**src/rtl/tinyalu_pkg.sv**
```systemverilog
// Shared TinyALU types: opcodes, driver FSM states, LFSR seed and the request record.
package tinyalu_pkg;

    typedef enum logic [2:0] {
        OP_NOP = 3'b000,
        OP_ADD = 3'b001,
        OP_AND = 3'b010,
        OP_XOR = 3'b011,
        OP_MUL = 3'b100
    } alu_op_e;

    typedef enum logic [1:0] {
        IDLE = 2'd0,
        RUN  = 2'd1,
        GAP  = 2'd2
    } drv_state_e;

    localparam logic [7:0] LFSR_SEED  = 8'hA5;
    localparam int         ALU_DATA_W = 8;
    localparam int         ALU_TAG_W  = 4;

    // Default-width request record; op stays raw so reserved codes pass through untouched.
    typedef struct packed {
        logic [2:0]            op;
        logic [ALU_DATA_W-1:0] a;
        logic [ALU_DATA_W-1:0] b;
        logic [ALU_TAG_W-1:0]  tag;
    } alu_req_s;

    // Fibonacci LFSR, taps 8,6,5,4.
    function automatic logic [7:0] lfsr_next(input logic [7:0] s);
        return {s[6:0], s[7] ^ s[5] ^ s[4] ^ s[3]};
    endfunction

endpackage

```
**src/rtl/alu_req_driver_if.sv**
```systemverilog
// Request, ALU and response signals of alu_req_driver; master = driver side, slave = environment side.
interface alu_req_driver_if #(
    parameter int DATA_W = 8,
    parameter int TAG_W  = 4,
    parameter int DEPTH  = 4
);
    localparam int LVL_W = $clog2(DEPTH) + 1;

    logic                the_unused_guard;
    logic                req_valid;
    logic                req_ready;
    logic [2:0]          req_op;
    logic [DATA_W-1:0]   req_a;
    logic [DATA_W-1:0]   req_b;
    logic [TAG_W-1:0]    req_tag;
    logic [1:0]          gap_cfg;
    logic                start;
    logic [2:0]          op;
    logic [DATA_W-1:0]   A;
    logic [DATA_W-1:0]   B;
    logic                done;
    logic [2*DATA_W-1:0] result;
    logic                rsp_valid;
    logic [TAG_W-1:0]    rsp_tag;
    logic [2*DATA_W-1:0] rsp_result;
    logic                rsp_err;
    logic                busy;
    logic [LVL_W-1:0]    fifo_level;

    modport master (
        input  req_valid, req_op, req_a, req_b, req_tag, gap_cfg, done, result,
        output req_ready, start, op, A, B, rsp_valid, rsp_tag, rsp_result, rsp_err,
               busy, fifo_level
    );

    modport slave (
        output req_valid, req_op, req_a, req_b, req_tag, gap_cfg, done, result,
        input  req_ready, start, op, A, B, rsp_valid, rsp_tag, rsp_result, rsp_err,
               busy, fifo_level
    );

endinterface

```
**src/rtl/alu_req_fifo.sv**
```systemverilog
// Synchronous FIFO with combinational head read; push while full and pop while empty are dropped.
module alu_req_fifo #(
    parameter int WIDTH = 8,
    parameter int DEPTH = 4,
    localparam int AW   = $clog2(DEPTH),
    localparam int LW   = AW + 1
) (
    input  logic             clk,
    input  logic             reset_n,
    input  logic             push,
    input  logic [WIDTH-1:0] wdata,
    input  logic             pop,
    output logic [WIDTH-1:0] rdata,
    output logic             full,
    output logic             empty,
    output logic [LW-1:0]    level
);
    logic [WIDTH-1:0] mem_q [DEPTH];
    logic [AW-1:0]    wr_ptr_q, wr_ptr_d, rd_ptr_q, rd_ptr_d;
    logic [LW-1:0]    level_q, level_d;
    logic             push_ok, pop_ok;

    assign full    = (level_q == LW'(DEPTH));
    assign empty   = (level_q == '0);
    assign push_ok = push && !full;
    assign pop_ok  = pop && !empty;
    assign rdata   = mem_q[rd_ptr_q];
    assign level   = level_q;

    // Pointers are exactly log2(DEPTH) bits, so increment wraps modulo DEPTH.
    always_comb begin
        wr_ptr_d = wr_ptr_q;
        rd_ptr_d = rd_ptr_q;
        level_d  = level_q;
        if (push_ok) wr_ptr_d = wr_ptr_q + AW'(1);
        if (pop_ok)  rd_ptr_d = rd_ptr_q + AW'(1);
        case ({push_ok, pop_ok})
            2'b10:   level_d = level_q + LW'(1);
            2'b01:   level_d = level_q - LW'(1);
            default: level_d = level_q;
        endcase
    end

    always_ff @(posedge clk) begin
        if (!reset_n) begin
            wr_ptr_q <= '0;
            rd_ptr_q <= '0;
            level_q  <= '0;
        end else begin
            wr_ptr_q <= wr_ptr_d;
            rd_ptr_q <= rd_ptr_d;
            level_q  <= level_d;
        end
    end

    always_ff @(posedge clk) begin
        if (push_ok) mem_q[wr_ptr_q] <= wdata;
    end

endmodule

```
**src/rtl/alu_req_driver.sv**
```systemverilog
// Queued, tagged request front-end for the start/done ALU with post-op gap and done-timeout.
// Build macro ALU_REQ_DRV_LFSR_GAP_EN: gap length taken from an LFSR instead of gap_cfg.
module alu_req_driver #(
    parameter int DATA_W  = 8,
    parameter int DEPTH   = 4,
    parameter int TAG_W   = 4,
    parameter int TIMEOUT = 64
) (
    input logic              clk,
    input logic              reset_n,
    alu_req_driver_if.master bus
);
    import tinyalu_pkg::*;

    localparam int LW = $clog2(DEPTH) + 1;
    localparam int TW = $clog2(TIMEOUT);
    localparam int RW = 2 * DATA_W;

    typedef struct packed {
        logic [2:0]        op;
        logic [DATA_W-1:0] a;
        logic [DATA_W-1:0] b;
        logic [TAG_W-1:0]  tag;
    } req_t;

    req_t          wr_req, head;
    logic          push, pop, fifo_full, fifo_empty;
    logic [LW-1:0] level;
    logic [1:0]    gap_sel;

    drv_state_e        state_q, state_d;
    logic              start_q, start_d;
    logic [2:0]        op_q, op_d;
    logic [DATA_W-1:0] a_q, a_d, b_q, b_d;
    logic [TAG_W-1:0]  tag_q, tag_d;
    logic [TW-1:0]     tmo_q, tmo_d;
    logic [1:0]        gap_q, gap_d;
    logic              rsp_valid_q, rsp_valid_d;
    logic [TAG_W-1:0]  rsp_tag_q, rsp_tag_d;
    logic [RW-1:0]     rsp_result_q, rsp_result_d;
    logic              rsp_err_q, rsp_err_d;

    assign wr_req = '{op: bus.req_op, a: bus.req_a, b: bus.req_b, tag: bus.req_tag};
    assign push   = bus.req_valid && !fifo_full;

    alu_req_fifo #(.WIDTH($bits(req_t)), .DEPTH(DEPTH)) u_fifo (
        .clk     (clk),
        .reset_n (reset_n),
        .push    (push),
        .wdata   (wr_req),
        .pop     (pop),
        .rdata   (head),
        .full    (fifo_full),
        .empty   (fifo_empty),
        .level   (level)
    );

`ifdef ALU_REQ_DRV_LFSR_GAP_EN
    logic [7:0] lfsr_q, lfsr_d;
    logic       unused_gap_cfg;

    assign lfsr_d         = lfsr_next(lfsr_q);
    assign gap_sel        = lfsr_q[1:0];
    assign unused_gap_cfg = ^bus.gap_cfg;

    always_ff @(posedge clk) begin
        if (!reset_n) lfsr_q <= LFSR_SEED;
        else          lfsr_q <= lfsr_d;
    end
`else
    assign gap_sel = bus.gap_cfg;
`endif

    always_comb begin
        state_d      = state_q;
        start_d      = start_q;
        op_d         = op_q;
        a_d          = a_q;
        b_d          = b_q;
        tag_d        = tag_q;
        tmo_d        = tmo_q;
        gap_d        = gap_q;
        rsp_valid_d  = 1'b0;
        rsp_tag_d    = rsp_tag_q;
        rsp_result_d = rsp_result_q;
        rsp_err_d    = rsp_err_q;
        pop          = 1'b0;
        case (state_q)
            IDLE: begin
                if (!fifo_empty) begin
                    pop     = 1'b1;
                    op_d    = head.op;
                    a_d     = head.a;
                    b_d     = head.b;
                    tag_d   = head.tag;
                    start_d = 1'b1;
                    tmo_d   = '0;
                    state_d = RUN;
                end
            end
            RUN: begin
                // done is checked first so it wins over a same-cycle timeout.
                if (op_q == OP_NOP || bus.done) begin
                    start_d      = 1'b0;
                    rsp_valid_d  = 1'b1;
                    rsp_tag_d    = tag_q;
                    rsp_result_d = (op_q == OP_NOP) ? '0 : bus.result;
                    rsp_err_d    = 1'b0;
                    gap_d        = gap_sel;
                    state_d      = GAP;
                end else if (tmo_q == TW'(TIMEOUT - 1)) begin
                    start_d      = 1'b0;
                    rsp_valid_d  = 1'b1;
                    rsp_tag_d    = tag_q;
                    rsp_result_d = '0;
                    rsp_err_d    = 1'b1;
                    gap_d        = gap_sel;
                    state_d      = GAP;
                end else begin
                    tmo_d = tmo_q + TW'(1);
                end
            end
            GAP: begin
                // A zero gap still spends one cycle here.
                if (gap_q <= 2'd1) state_d = IDLE;
                else               gap_d   = gap_q - 2'd1;
            end
            default: state_d = IDLE;
        endcase
    end

    always_ff @(posedge clk) begin
        if (!reset_n) begin
            state_q      <= IDLE;
            start_q      <= 1'b0;
            op_q         <= '0;
            a_q          <= '0;
            b_q          <= '0;
            tag_q        <= '0;
            tmo_q        <= '0;
            gap_q        <= '0;
            rsp_valid_q  <= 1'b0;
            rsp_tag_q    <= '0;
            rsp_result_q <= '0;
            rsp_err_q    <= 1'b0;
        end else begin
            state_q      <= state_d;
            start_q      <= start_d;
            op_q         <= op_d;
            a_q          <= a_d;
            b_q          <= b_d;
            tag_q        <= tag_d;
            tmo_q        <= tmo_d;
            gap_q        <= gap_d;
            rsp_valid_q  <= rsp_valid_d;
            rsp_tag_q    <= rsp_tag_d;
            rsp_result_q <= rsp_result_d;
            rsp_err_q    <= rsp_err_d;
        end
    end

    assign bus.req_ready  = !fifo_full;
    assign bus.start      = start_q;
    assign bus.op         = op_q;
    assign bus.A          = a_q;
    assign bus.B          = b_q;
    assign bus.rsp_valid  = rsp_valid_q;
    assign bus.rsp_tag    = rsp_tag_q;
    assign bus.rsp_result = rsp_result_q;
    assign bus.rsp_err    = rsp_err_q;
    assign bus.busy       = (state_q != IDLE) || !fifo_empty;
    assign bus.fifo_level = level;

endmodule
```
**src/flat_wrapper.sv**
```systemverilog
// flat-port wrapper written by rule: the top's interface ports become plain ports
module alu_req_driver_flat import tinyalu_pkg::*;
#(
    parameter int DATA_W  = 8,
    parameter int DEPTH   = 4,
    parameter int TAG_W   = 4,
    parameter int TIMEOUT = 64
)
  (clk, reset_n, bus_req_valid, bus_req_op, bus_req_a, bus_req_b, bus_req_tag, bus_gap_cfg, bus_done, bus_result, bus_req_ready, bus_start, bus_op, bus_A, bus_B, bus_rsp_valid, bus_rsp_tag, bus_rsp_result, bus_rsp_err, bus_busy, bus_fifo_level);
  alu_req_driver_if #(.DATA_W(DATA_W), .TAG_W(TAG_W), .DEPTH(DEPTH)) bus_i ();
  input logic clk;
  input logic reset_n;
  input wire logic [$bits(bus_i.req_valid)-1:0] bus_req_valid;
  input wire logic [$bits(bus_i.req_op)-1:0] bus_req_op;
  input wire logic [$bits(bus_i.req_a)-1:0] bus_req_a;
  input wire logic [$bits(bus_i.req_b)-1:0] bus_req_b;
  input wire logic [$bits(bus_i.req_tag)-1:0] bus_req_tag;
  input wire logic [$bits(bus_i.gap_cfg)-1:0] bus_gap_cfg;
  input wire logic [$bits(bus_i.done)-1:0] bus_done;
  input wire logic [$bits(bus_i.result)-1:0] bus_result;
  output wire logic [$bits(bus_i.req_ready)-1:0] bus_req_ready;
  output wire logic [$bits(bus_i.start)-1:0] bus_start;
  output wire logic [$bits(bus_i.op)-1:0] bus_op;
  output wire logic [$bits(bus_i.A)-1:0] bus_A;
  output wire logic [$bits(bus_i.B)-1:0] bus_B;
  output wire logic [$bits(bus_i.rsp_valid)-1:0] bus_rsp_valid;
  output wire logic [$bits(bus_i.rsp_tag)-1:0] bus_rsp_tag;
  output wire logic [$bits(bus_i.rsp_result)-1:0] bus_rsp_result;
  output wire logic [$bits(bus_i.rsp_err)-1:0] bus_rsp_err;
  output wire logic [$bits(bus_i.busy)-1:0] bus_busy;
  output wire logic [$bits(bus_i.fifo_level)-1:0] bus_fifo_level;
  assign bus_i.req_valid = bus_req_valid;
  assign bus_i.req_op = bus_req_op;
  assign bus_i.req_a = bus_req_a;
  assign bus_i.req_b = bus_req_b;
  assign bus_i.req_tag = bus_req_tag;
  assign bus_i.gap_cfg = bus_gap_cfg;
  assign bus_i.done = bus_done;
  assign bus_i.result = bus_result;
  assign bus_req_ready = bus_i.req_ready;
  assign bus_start = bus_i.start;
  assign bus_op = bus_i.op;
  assign bus_A = bus_i.A;
  assign bus_B = bus_i.B;
  assign bus_rsp_valid = bus_i.rsp_valid;
  assign bus_rsp_tag = bus_i.rsp_tag;
  assign bus_rsp_result = bus_i.rsp_result;
  assign bus_rsp_err = bus_i.rsp_err;
  assign bus_busy = bus_i.busy;
  assign bus_fifo_level = bus_i.fifo_level;
  alu_req_driver #(.DATA_W(DATA_W), .DEPTH(DEPTH), .TAG_W(TAG_W), .TIMEOUT(TIMEOUT)) u_core (.clk(clk), .reset_n(reset_n), .bus(bus_i));
endmodule
```
**config.mk**
```make
export PLATFORM = asap7
export DESIGN_NAME = alu_req_driver_flat
export DESIGN_NICKNAME = d
export VERILOG_FILES = /design/src/rtl/tinyalu_pkg.sv /design/src/rtl/alu_req_driver_if.sv /design/src/rtl/alu_req_fifo.sv /design/src/rtl/alu_req_driver.sv /design/src/flat_wrapper.sv
export SDC_FILE = /design/constraint.sdc
export NUM_CORES = 1
export LEC_CHECK = 0
export BUFFER_PORTS_ARGS = -buffer_cell BUFx4_ASAP7_75t_R
export CORE_ASPECT_RATIO = 1.25
export CORE_MARGIN = 2.5
export CORE_UTILIZATION = 40
export CORNER = TC
export DETAILED_ROUTE_END_ITERATION = 16
export PLACE_DENSITY = 0.7
export SETUP_SLACK_MARGIN = 30.0
export SYNTH_ARGS = -nofsm -noshare
export SYNTH_HDL_FRONTEND = slang
export SYNTH_HIERARCHICAL = 1
export SYNTH_MINIMUM_KEEP_SIZE = 0
export SYNTH_SLANG_ARGS = --single-unit
```
**constraint.sdc**
```tcl
# times in ps, capacitances in fF
create_clock -name clk -period 975 [get_ports clk]
set_clock_uncertainty 20 [all_clocks]
set_input_delay 48.75 -clock clk [delete_from_list [all_inputs] [get_ports clk]]
set_output_delay 48.75 -clock clk [all_outputs]
set_load 2 [all_outputs]
```
==> results.py, run 1 <==
metrics = {
    "run_status": {
        "outcome": "completed",
    },
    "finish": {
        "fin_util_pct": 48.2,
        "drive_above_1_share_pct": 40.6,
        "syn_to_final_growth_pct": 18.4,
        "stdcell_count": 1102,
        "nNetsFinal": 1002,
        "diodes": 0,
    },
    "critical_path": {
        "start_kind": "register",
        "worstPathRequired_ps": 1025,
        "cp_slowest_cell": "AND3x1",
        "cp.arrival_ps": 542,
        "critPathMaxFanout": 30,
        "critPathMaxStageDelay_ps": 131,
        "path_cells": "AND3x1 > NOR2x2 > INVx1 > OR3x1 > XOR2x2 > AND2x2",
        "crit_type": "reg -> reg",
        "crit_family": "simple AND/OR/NAND/NOR gates",
        "worst-path-buf-inv": 1,
        "end_kind": "register",
    },
    "clock_tree": {
        "htreeDepth": 4,
        "clockBufferDepth": 2,
        "cts_buffers": 17,
        "cts_resized": 0,
        "clock-sinks": 157,
        "root_buffer": "BUFx4",
        "path_clk_slew_ps": 17,
        "insertion_delay_ps": 87,
        "cts_tree": "done",
    },
    "worst_hold_path": {
        "hold_class": "in -> reg",
    },
    "route": {
        "wl_m2_um": 944,
        "dr.pass1.iters": 4,
        "wl_um": 2210,
        "wl_per_cell_um": 2.01,
        "viasPerCell": 6.69,
        "m4_length_um": 185,
        "antenna_left": 0,
        "first_iter_violations": 199,
        "via_count": 7369,
        "drc_errors": 0,
        "wl_m3_um": 1010,
    },
    "floorplan": {
        "rows": 66,
        "die_y_um": 23.1,
        "die_area_um2": 448,
        "die_w_um": 19.4,
        "ioPinCount": 92,
        "core_area_um2": 256,
        "start_util_pct": 40.7,
    },
    "synth": {
        "yosys_warnings": 34,
        "synth_fp_nets": 865,
        "avgSynthCellArea_um2": 0.127,
        "yosys.area_share.simple_pct": 20.1,
        "synth_comb_area_leader": "compound AO/OA/AOI/OAI gates",
        "syn_area_um2": 104,
        "synth_seq_cells": 157,
        "synthAdderAreaFrac_pct": 0,
        "ys_seq_area_share_pct": 43.9,
        "yosysUniqueCellTypes": 35,
        "netlist_instances": 820,
        "synth_compound_area_share_pct": 24.0,
        "synth_xor_area_share_pct": 0.461,
        "synth-main-ff-cell": "DFFHQNx1",
        "async_flop_share_pct": 0,
    },
    "sta": {
        "fmax_ghz": 2.03,
        "relSlewSlack_pct": 24.2,
        "setup_tns_ps": 0,
        "slew_violations": 0,
        "worstMarginPinSlew_ps": 243,
        "fin_crit_sh_pct": 50.5,
        "setup_viol": 0,
        "hold_violations": 0,
        "grt_setup_unrepaired": "false",
        "final.min_clock_period_ps": 493,
        "fin_hold_ws_ps": 4.80,
    },
    "placed_design": {
        "io_buffers": 91,
        "gp_congestion": 0.522,
        "dp_hpwl_um": 1420,
        "dpl.cell_count": 985,
    },
    "grt": {
        "groute.usage.overall_pct": 5.87,
        "grt_pass1_vias": 6545,
        "grt_max_degree": 65,
        "overflow": 0,
        "grt_pass1_wl_um": 3430,
    },
    "power": {
        "power_uw": 679,
        "p_per_area_mw_per_mm2": 5500,
        "ir_drop_mv": 1.40,
        "leakagePower_uw": 0.110,
    },
    "run": {
        "cap_violations": 0,
    },
}
-- through the flow --
step / instance area [um2] / worst slack, ps
6_report: 123 / 482
4_1_cts: 123 / 490
2_1_floorplan: 104 / 622
3_5_place_dp: 111 / 491
5_1_grt: 123 / 466
3_3_place_gp: 111 / 497
-- flip-flops by register name, indices dropped and copies added (netlist names), 2 cells and up, named ones only --
name                    count
u_core/bus.B                8
u_core/bus.A                8
u_core/u_fifo/level         3
u_core/bus.rsp_result      16
u_core/tmo_q                6
u_core/tag_q                4
u_core/u_fifo/rd_ptr_q      2
u_core/u_fifo/wr_ptr_q      2
u_core/state_q              2
u_core/u_fifo/mem_q        92
u_core/bus.op               3
u_core/gap_q                2
u_core/bus.rsp_tag          4
-- worst paths after layout --
check | start | to | slack, ps | cells after the start
worst max-delay path | u_core/u_fifo/level[2] | register | 482 | 6
worst min-delay path | bus_req_a[6] | u_core/u_fifo/mem_q[1][18] | 5 | 4
worst max register to register | u_core/u_fifo/level[2] | register | 482 | 6
worst min register to register | u_core/tmo_q[5] | u_core/tmo_q[5] | 45 | 1
-- placed cells by master, fill, tap and decap left out, drive strengths merged, types with 2 or more instances in the layout --
cell    instances
BUF           203
DFFHQN        157
INV           141
AO21          122
AND3           60
OA211          59
NAND2          56
NOR2           51
OR3            39
OA21           31
AO32           16
AND2            7
AND4            6
OR4             5
OAI21           3
AOI21           3
AOI211          2
XOR2            2
NOR3            2
-- report_power, final --
group / internal (uW) / leakage (uW) / total [uW] / switching (uW)
registers: 277 / 0.0356 / 308 / 30.7
clock network: 111 / 0.00818 / 185 / 73.7
logic: 109 / 0.0659 / 187 / 78.0
total: 497 / 0.110 / 679 / 182
-- logic make-up (layout without fill, tap and decap cells) --
logic type	after synthesis	count (layout)
buffers and inverters	195	345
and+or+nand+nor	227	227
AOI/OAI and AO/OA	238	238
xor gates and xnor gates	3	3
DFF	157	157
-- cells in the mapped netlist (4+ instances only) --
library cell	count	area, um2
BUFx2	28	2.04
OR3x1	39	3.41
NAND2x2	4	0.583
NOR2x1	50	4.37
AO32x1	16	1.87
BUFx3	14	1.22
AO21x2	67	6.84
DFFHQNx1	157	45.8
AND2x2	7	0.612
OA21x2	31	3.16
BUFx6f	14	2.04
NAND2x1	52	4.55
AND3x1	57	4.99
AO21x1	55	4.81
OA211x2	59	6.88
INVx1	134	5.86
-- cell type report --
type	count	area, um2
clock buffer	26	5.15
clock inverter	6	0.685
fill	1289	133
inverter	136	5.98
multi-input combinational	468	46.4
sequential	157	45.8
tap	132	3.85
timing repair buffer	177	15.6
-- routing by layer --
| metal | part of all wire, % | GRT usage, % |
|---|---|---|
| M5 | 3.2 | 1.84 |
| M4 | 8.4 | 2.04 |
| M7 | 0 | 0 |
| M2 | 43 | 13.7 |
| M3 | 46 | 11.0 |
| M6 | 0 | 0 |
-- worst register-to-register path, stage delays in order, from the launching register on --
cell and delay (ps):
DFFHQNx1 88, AND3x1 131, NOR2x2 107, INVx1 54
OR3x1 32, XOR2x2 25, AND2x2 20
-- repair_timing --
| action | CTS | global route |
|---|---|---|
| endpoints found under the setup margin | 0 | 0 |
| hold endpoints to repair | 110 | 8 |
| setup buffers | 0 | 0 |
| hold buffers | 80 | 5 |
Power figures use the tool's default switching activity.
==> run 2, diff against run 1 <==
ABC_AREA = 1   (was unset)
PLACE_DENSITY = 0.72   (was 0.7)
clock period = 440 ps   (was 975 ps; I/O delays follow)
==> run 2 against run 1 <==
  * Sequential power rose to 2.7 times the previous value
  * Non-clock buffer count increased by 109
  * Global-route usage is essentially flat
  * Register-to-register slack lost 430 ps
  * First-iteration DRC count down 44%
  * Clock power grew 140%
  * Worst setup slack worse by 430 ps
  * Sequential share of layout area fell by 1.9 points
  * Combinational power grew to 4.4 times the previous value
  * Fmax grew 26%
  * Routed wire length decreased by 4.9%
  * Via count is 2.2% lower
==> results.py, run 2 <==
metrics = {
    "clock_tree": {
        "hold_buffers": 181,
        "clock-sinks": 157,
        "root_buffer": "BUFx4",
        "insertion_delay_ps": 86,
        "cts_resized": 0,
        "cts_buffers": 17,
        "path_clk_slew_ps": 17,
        "clockBufferDepth": 2,
        "htreeDepth": 4,
        "cts_tree": "done",
        "cts_setup_buffers": 0,
    },
    "sta": {
        "hold_violations": 0,
        "worstMarginPinSlew_ps": 231,
        "slew_violations": 0,
        "setup_tns_ps": 0,
        "grt_setup_unrepaired": "false",
        "fmax_ghz": 2.56,
        "fin_hold_ws_ps": 3.60,
        "final.min_clock_period_ps": 390,
        "fin_crit_sh_pct": 88.7,
        "relSlewSlack_pct": 27.7,
        "setup_ws_ps": 49.8,
        "setup_viol": 0,
    },
    "route": {
        "antenna_left": 0,
        "wl_m3_um": 1000,
        "viasPerCell": 6.23,
        "m4_length_um": 119,
        "wl_m2_um": 913,
        "wl_per_cell_um": 1.82,
        "drc_errors": 0,
        "via_count": 7207,
        "wl_um": 2100,
        "dr.pass1.iters": 3,
        "first_iter_violations": 111,
    },
    "finish": {
        "largest_register_ffs": 92,
        "nNetsFinal": 1059,
        "layout_commonest_cell": "BUFx2",
        "stdcell_count": 1157,
        "syn_to_final_growth_pct": 29.0,
        "final_cell_mix": "BUFx2, DFFHQNx1, NAND2x1",
        "top_register": "u_core/u_fifo/mem_q",
        "drive_above_1_share_pct": 42.2,
        "diodes": 0,
    },
    "synth": {
        "yosys_warnings": 34,
        "yosysUniqueCellTypes": 26,
        "synth_seq_cells": 157,
        "synth_common_cells": "DFFHQNx1, NAND2x1, AO21x1, OA21x2, INVx1",
        "ys_seq_area_share_pct": 45.4,
        "avgSynthCellArea_um2": 0.133,
        "yosysMostFrequentCell": "DFFHQNx1",
        "netlist_instances": 756,
        "synth_fp_nets": 801,
        "synth-main-ff-cell": "DFFHQNx1",
        "synth_top_cells_by_area": "DFFHQNx1, NAND2x1, OA21x2",
        "syn_area_um2": 101,
        "synth.largest_area_cell": "DFFHQNx1",
        "yosysTopAreaCellShare_pct": 45.4,
        "async_flop_share_pct": 0,
    },
    "critical_path": {
        "rr_worst_depth": 10,
        "cp_slowest_cell": "DFFHQNx1",
        "crit_family": "simple AND/OR/NAND/NOR gates",
        "r2r-end": "u_core/u_fifo/mem_q[3][9]",
        "worstPathRequired_ps": 492,
        "critPathMaxStageDelay_ps": 68,
        "start_kind": "register",
        "cp.arrival_ps": 442,
        "worst-path-buf-inv": 3,
        "timing.rr.start": "u_core/u_fifo/level[1]",
        "r2r_slack_ps": 50,
        "path_cells": "NAND2x2 > NOR2x1 > INVx1 > AND2x2 > OAI21x1 > OR3x1 > BUFx6f > NAND2x1 > OA21x2 > BUFx2",
        "end_kind": "register",
        "crit_type": "reg -> reg",
        "critPathMaxFanout": 47,
    },
    "grt": {
        "grt_pass1_wl_um": 3370,
        "overflow": 0,
        "groute.usage.overall_pct": 5.88,
        "grt_max_degree": 48,
        "grt_pass1_vias": 6834,
    },
    "floorplan": {
        "ioPinCount": 92,
        "core_area_um2": 248,
        "start_util_pct": 40.6,
        "die_y_um": 22.8,
        "die_w_um": 19.2,
        "die_area_um2": 437,
        "rows": 65,
    },
    "placed_design": {
        "gp_congestion": 0.516,
        "dp_hpwl_um": 1320,
        "io_buffers": 91,
        "dpl.cell_count": 939,
        "dp_slack_ps": 84.2,
    },
    "run": {
        "cap_violations": 0,
    },
    "worst_hold_path": {
        "hold_end": "u_core/u_fifo/mem_q[0][20]",
        "whs_path_depth": 5,
        "min_from": "bus_req_op[0]",
        "hold_class": "in -> reg",
    },
    "power": {
        "leakagePower_uw": 0.118,
        "p_per_area_mw_per_mm2": 16100,
        "ir_drop_mv": 4.57,
    },
    "run_status": {
        "outcome": "completed",
    },
}
run 2: cell count changes after synthesis, sizes merged, moves of 14 or more:
cell | previous run | this run
OA21 | 31 | 99
NAND2 | 56 | 122
OA211 | 59 | 0
AND3 | 60 | 3
INV | 136 | 91
NOR2 | 51 | 19
AO21 | 122 | 99
AO22 | 0 | 23
OAI22 | 0 | 21
OR3 | 39 | 22
AO32 | 16 | 0
AOI21 | 3 | 17
run 2: metal layers:
layer / global-route usage (%) / part of all wire [%] / vias up
M4: 1.50 / 5.7 / 41
M7: 0 / 0 / -
M2: 13.7 / 43 / 3890
M1: - / - / 3015
M6: 0 / 0 / 0
M5: 1.76 / 3.1 / 0
M3: 11.6 / 48 / 261
run 2: worst max path at each step:
stage	start	endpoint	cells after the start
5_1_grt	u_core/u_fifo/level[1]	u_core/u_fifo/mem_q[3][9]	10
6_report	u_core/u_fifo/level[1]	u_core/u_fifo/mem_q[3][9]	10
2_1_floorplan	u_core/u_fifo/level[1]	u_core/u_fifo/mem_q[0][16]	10
3_3_place_gp	u_core/u_fifo/level[1]	u_core/u_fifo/mem_q[1][12]	9
4_1_cts	u_core/u_fifo/level[1]	u_core/u_fifo/mem_q[1][11]	10
3_5_place_dp	u_core/u_fifo/level[1]	u_core/u_fifo/mem_q[1][11]	9
run 2: cells by family (layout without fill, tap and decap cells):
kind of cell | Yosys count | count (layout) | synth area share [%]
flip-flops | 157 | 157 | 45.4
buffers and inverters | 138 | 409 | 8.70
AO/OA/AOI/OAI | 276 | 276 | 28.6
XOR/XNOR | 2 | 2 | 0.318
AND/OR/NAND/NOR | 183 | 183 | 17.0
run 2: per-stage QoR:
step / utilization [%] / power (uW) / area (um2)
2_1_floorplan: - / 1510 / 101
3_3_place_gp: 44.4 / 1600 / 110
3_5_place_dp: 44.4 / 1600 / 110
4_1_cts: 52.2 / 2100 / 130
5_1_grt: 52.4 / 2160 / 130
6_report: 52.4 / 2100 / 130
run 2: worst reg2reg max path, stage delays in order (launching register included):
cell	delay, ps
DFFHQNx1	68
NAND2x2	30
NOR2x1	15
INVx1	14
AND2x2	24
OAI21x1	26
OR3x1	41
BUFx6f	28
NAND2x1	69
OA21x2	26
BUFx2	18
run 2: area by class of cell:
| class | count | area (um2) |
|---|---|---|
| clock buffers | 26 | 5.55 |
| clock inverters | 6 | 0.831 |
| fillers | 1230 | 118 |
| inverters | 91 | 4.05 |
| multi-input cells | 461 | 46.3 |
| flip-flops and latches | 157 | 45.8 |
| well taps | 130 | 3.79 |
| repair buffers | 286 | 23.8 |
run 2: where the power goes:
group	switching (uW)	internal, uW
sequential	109	728
combinational	383	433
clock	171	270
==> run 3, diff against run 2 <==
CTS_CLUSTER_SIZE = 24   (was unset)
RECOVER_POWER = 25   (was unset)
==> run 3 against run 2 <==
  * Fmax fell by 0.12%
  * Register-to-register slack barely moved
  * Total power fell by 0.15%
  * Via count rose by 0.21%
  * Hold slack barely moved
  * Clock power barely moved
  * Critical endpoint unchanged
  * Global-route usage did not move
==> results.py, run 3 (synthesized netlist as in run 2, its figures left out) <==
metrics = {
    "critical_path": {
        "worstPathRequired_ps": 492,
        "path_cells": "NAND2x1 > NOR2x1 > INVx1 > AND2x2 > OAI21x1 > OR3x1 > BUFx6f > NAND2x1 > OA21x2 > BUFx2",
        "start_kind": "register",
        "timing.rr.start": "u_core/u_fifo/level[1]",
        "cp-startpoint": "u_core/u_fifo/level[1]",
        "r2r_slack_ps": 49,
        "cp_slowest_cell": "DFFHQNx1",
        "r2r-end": "u_core/u_fifo/mem_q[3][9]",
        "critPathMaxFanout": 47,
        "crit_type": "reg -> reg",
        "end_kind": "register",
        "cp.arrival_ps": 443,
        "rr_worst_depth": 10,
        "critPathMostFrequentCell": "NAND2x1",
        "crit_end": "u_core/u_fifo/mem_q[3][9]",
        "critPathMaxStageDelay_ps": 64,
    },
    "power": {
        "leakagePower_uw": 0.117,
        "ir_drop_mv": 4.56,
        "p_per_area_mw_per_mm2": 16100,
        "power_uw": 2090,
    },
    "finish": {
        "layout_commonest_cell": "BUFx2",
        "diodes": 0,
        "fin_util_pct": 52.3,
        "n_fill_cell": 1234,
        "syn_to_final_growth_pct": 28.8,
        "top_register": "u_core/u_fifo/mem_q",
        "final_cell_mix": "BUFx2, DFFHQNx1, NAND2x1",
        "drive_above_1_share_pct": 41.7,
        "nNetsFinal": 1059,
        "largest_register_ffs": 92,
    },
    "clock_tree": {
        "cts_setup_buffers": 0,
        "clock-sinks": 157,
        "path_clk_slew_ps": 17,
        "cts_resized": 0,
        "cts_buffers": 17,
        "htreeDepth": 4,
        "insertion_delay_ps": 86,
        "root_buffer": "BUFx4",
        "cts_tree": "done",
        "clockBufferDepth": 2,
        "hold_buffers": 181,
    },
    "route": {
        "wl_per_cell_um": 1.82,
        "dr.pass1.iters": 2,
        "wl_um": 2100,
        "antenna_left": 0,
        "via_count": 7222,
        "viasPerCell": 6.24,
        "drc_errors": 0,
        "first_iter_violations": 114,
    },
    "grt": {
        "grt-busiest-layer": "M2",
        "use_m2_pct": 13.7,
        "overflow": 0,
        "grtUsagem4_pct": 1.50,
        "grt_pass1_wl_um": 3370,
        "grt_pass1_vias": 6834,
        "gr-usage-m3_pct": 11.6,
        "groute.usage.overall_pct": 5.88,
        "grt_max_degree": 48,
    },
    "sta": {
        "fmax_ghz": 2.56,
        "setup_viol": 0,
        "setup_tns_ps": 0,
        "fin_crit_sh_pct": 88.8,
        "relSlewSlack_pct": 27.7,
        "worstMarginPinSlew_ps": 231,
        "final.min_clock_period_ps": 391,
        "grt_setup_unrepaired": "false",
        "slew_violations": 0,
        "hold_violations": 0,
    },
    "floorplan": {
        "rows": 65,
        "core_area_um2": 248,
        "die_y_um": 22.8,
        "die_w_um": 19.2,
        "ioPinCount": 92,
        "start_util_pct": 40.6,
        "die_area_um2": 437,
    },
    "worst_hold_path": {
        "hold_class": "in -> reg",
    },
    "placed_design": {
        "io_buffers": 91,
        "gp_congestion": 0.516,
        "dp_hpwl_um": 1320,
    },
    "run": {
        "cap_violations": 0,
    },
    "run_status": {
        "outcome": "completed",
    },
}
-- run 3: cell types whose count changed in the layout (fill, tap and decap cells not counted) --
cell and change:
INVx1 +3, INVx2 -3, BUFx2 +1, BUFx3 -1, NAND2x1 +1, NAND2x2 -1
NOR2x1 +1, NOR2x2 -1
-- run 3: how the worst min path moves through the flow --
stage	from	endpoint	slack, ps	depth (start not counted)
detailed placement	u_core/bus.rsp_result[3]	u_core/bus.rsp_result[3]	31	1
global route	bus_req_op[0]	u_core/u_fifo/mem_q[0][20]	0.4	5
floorplan	bus_req_a[4]	u_core/u_fifo/mem_q[0][16]	13	1
global placement	u_core/bus.rsp_result[10]	u_core/bus.rsp_result[10]	30	1
CTS	bus_req_b[4]	u_core/u_fifo/mem_q[2][8]	0.7	5
finish	bus_req_op[0]	u_core/u_fifo/mem_q[0][20]	4	5
-- run 3: critical path, delay by kind of cell, from the launching register on --
kind	cells	cell delay [ps]
flip-flops	1	64
AO/OA/AOI/OAI	2	51
buffers and inverters	3	61
AND/OR/NAND/NOR	5	146
-- run 3: metal layers --
layer  wire length [um]  vias up
M1                    -     3015
M2                  917     3900
M3                  999      266
M4                  120       41
M5                   66        0
M6                    0        0
M7                    0        -
-- run 3: stage by stage --
step,instance area (um2),instances,setup WS (ps),hold WS [ps]
2_1_floorplan,101,756,107,12.8
3_3_place_gp,110,939,89.8,30.5
3_5_place_dp,110,939,84.2,30.9
4_1_cts,130,1152,68.5,0.730
5_1_grt,130,1157,37.7,0.364
6_report,130,1157,49.3,3.59
-- run 3: area by class of cell --
type	count	area (um2)	share of cell area (%)
timing repair buffer	286	23.8	18.3
tap	130	3.79	2.92
sequential	157	45.8	35.2
multi-input combinational	461	46.2	35.5
clock buffer	26	5.55	4.28
inverter	91	4.01	3.09
clock inverter	6	0.831	0.640
-- run 3: power by group --
group	total, uW	internal [uW]	leakage [uW]	switching (uW)
combinational	815	432	0.0731	383
clock	442	270	0.00912	171
sequential	836	728	0.0352	108
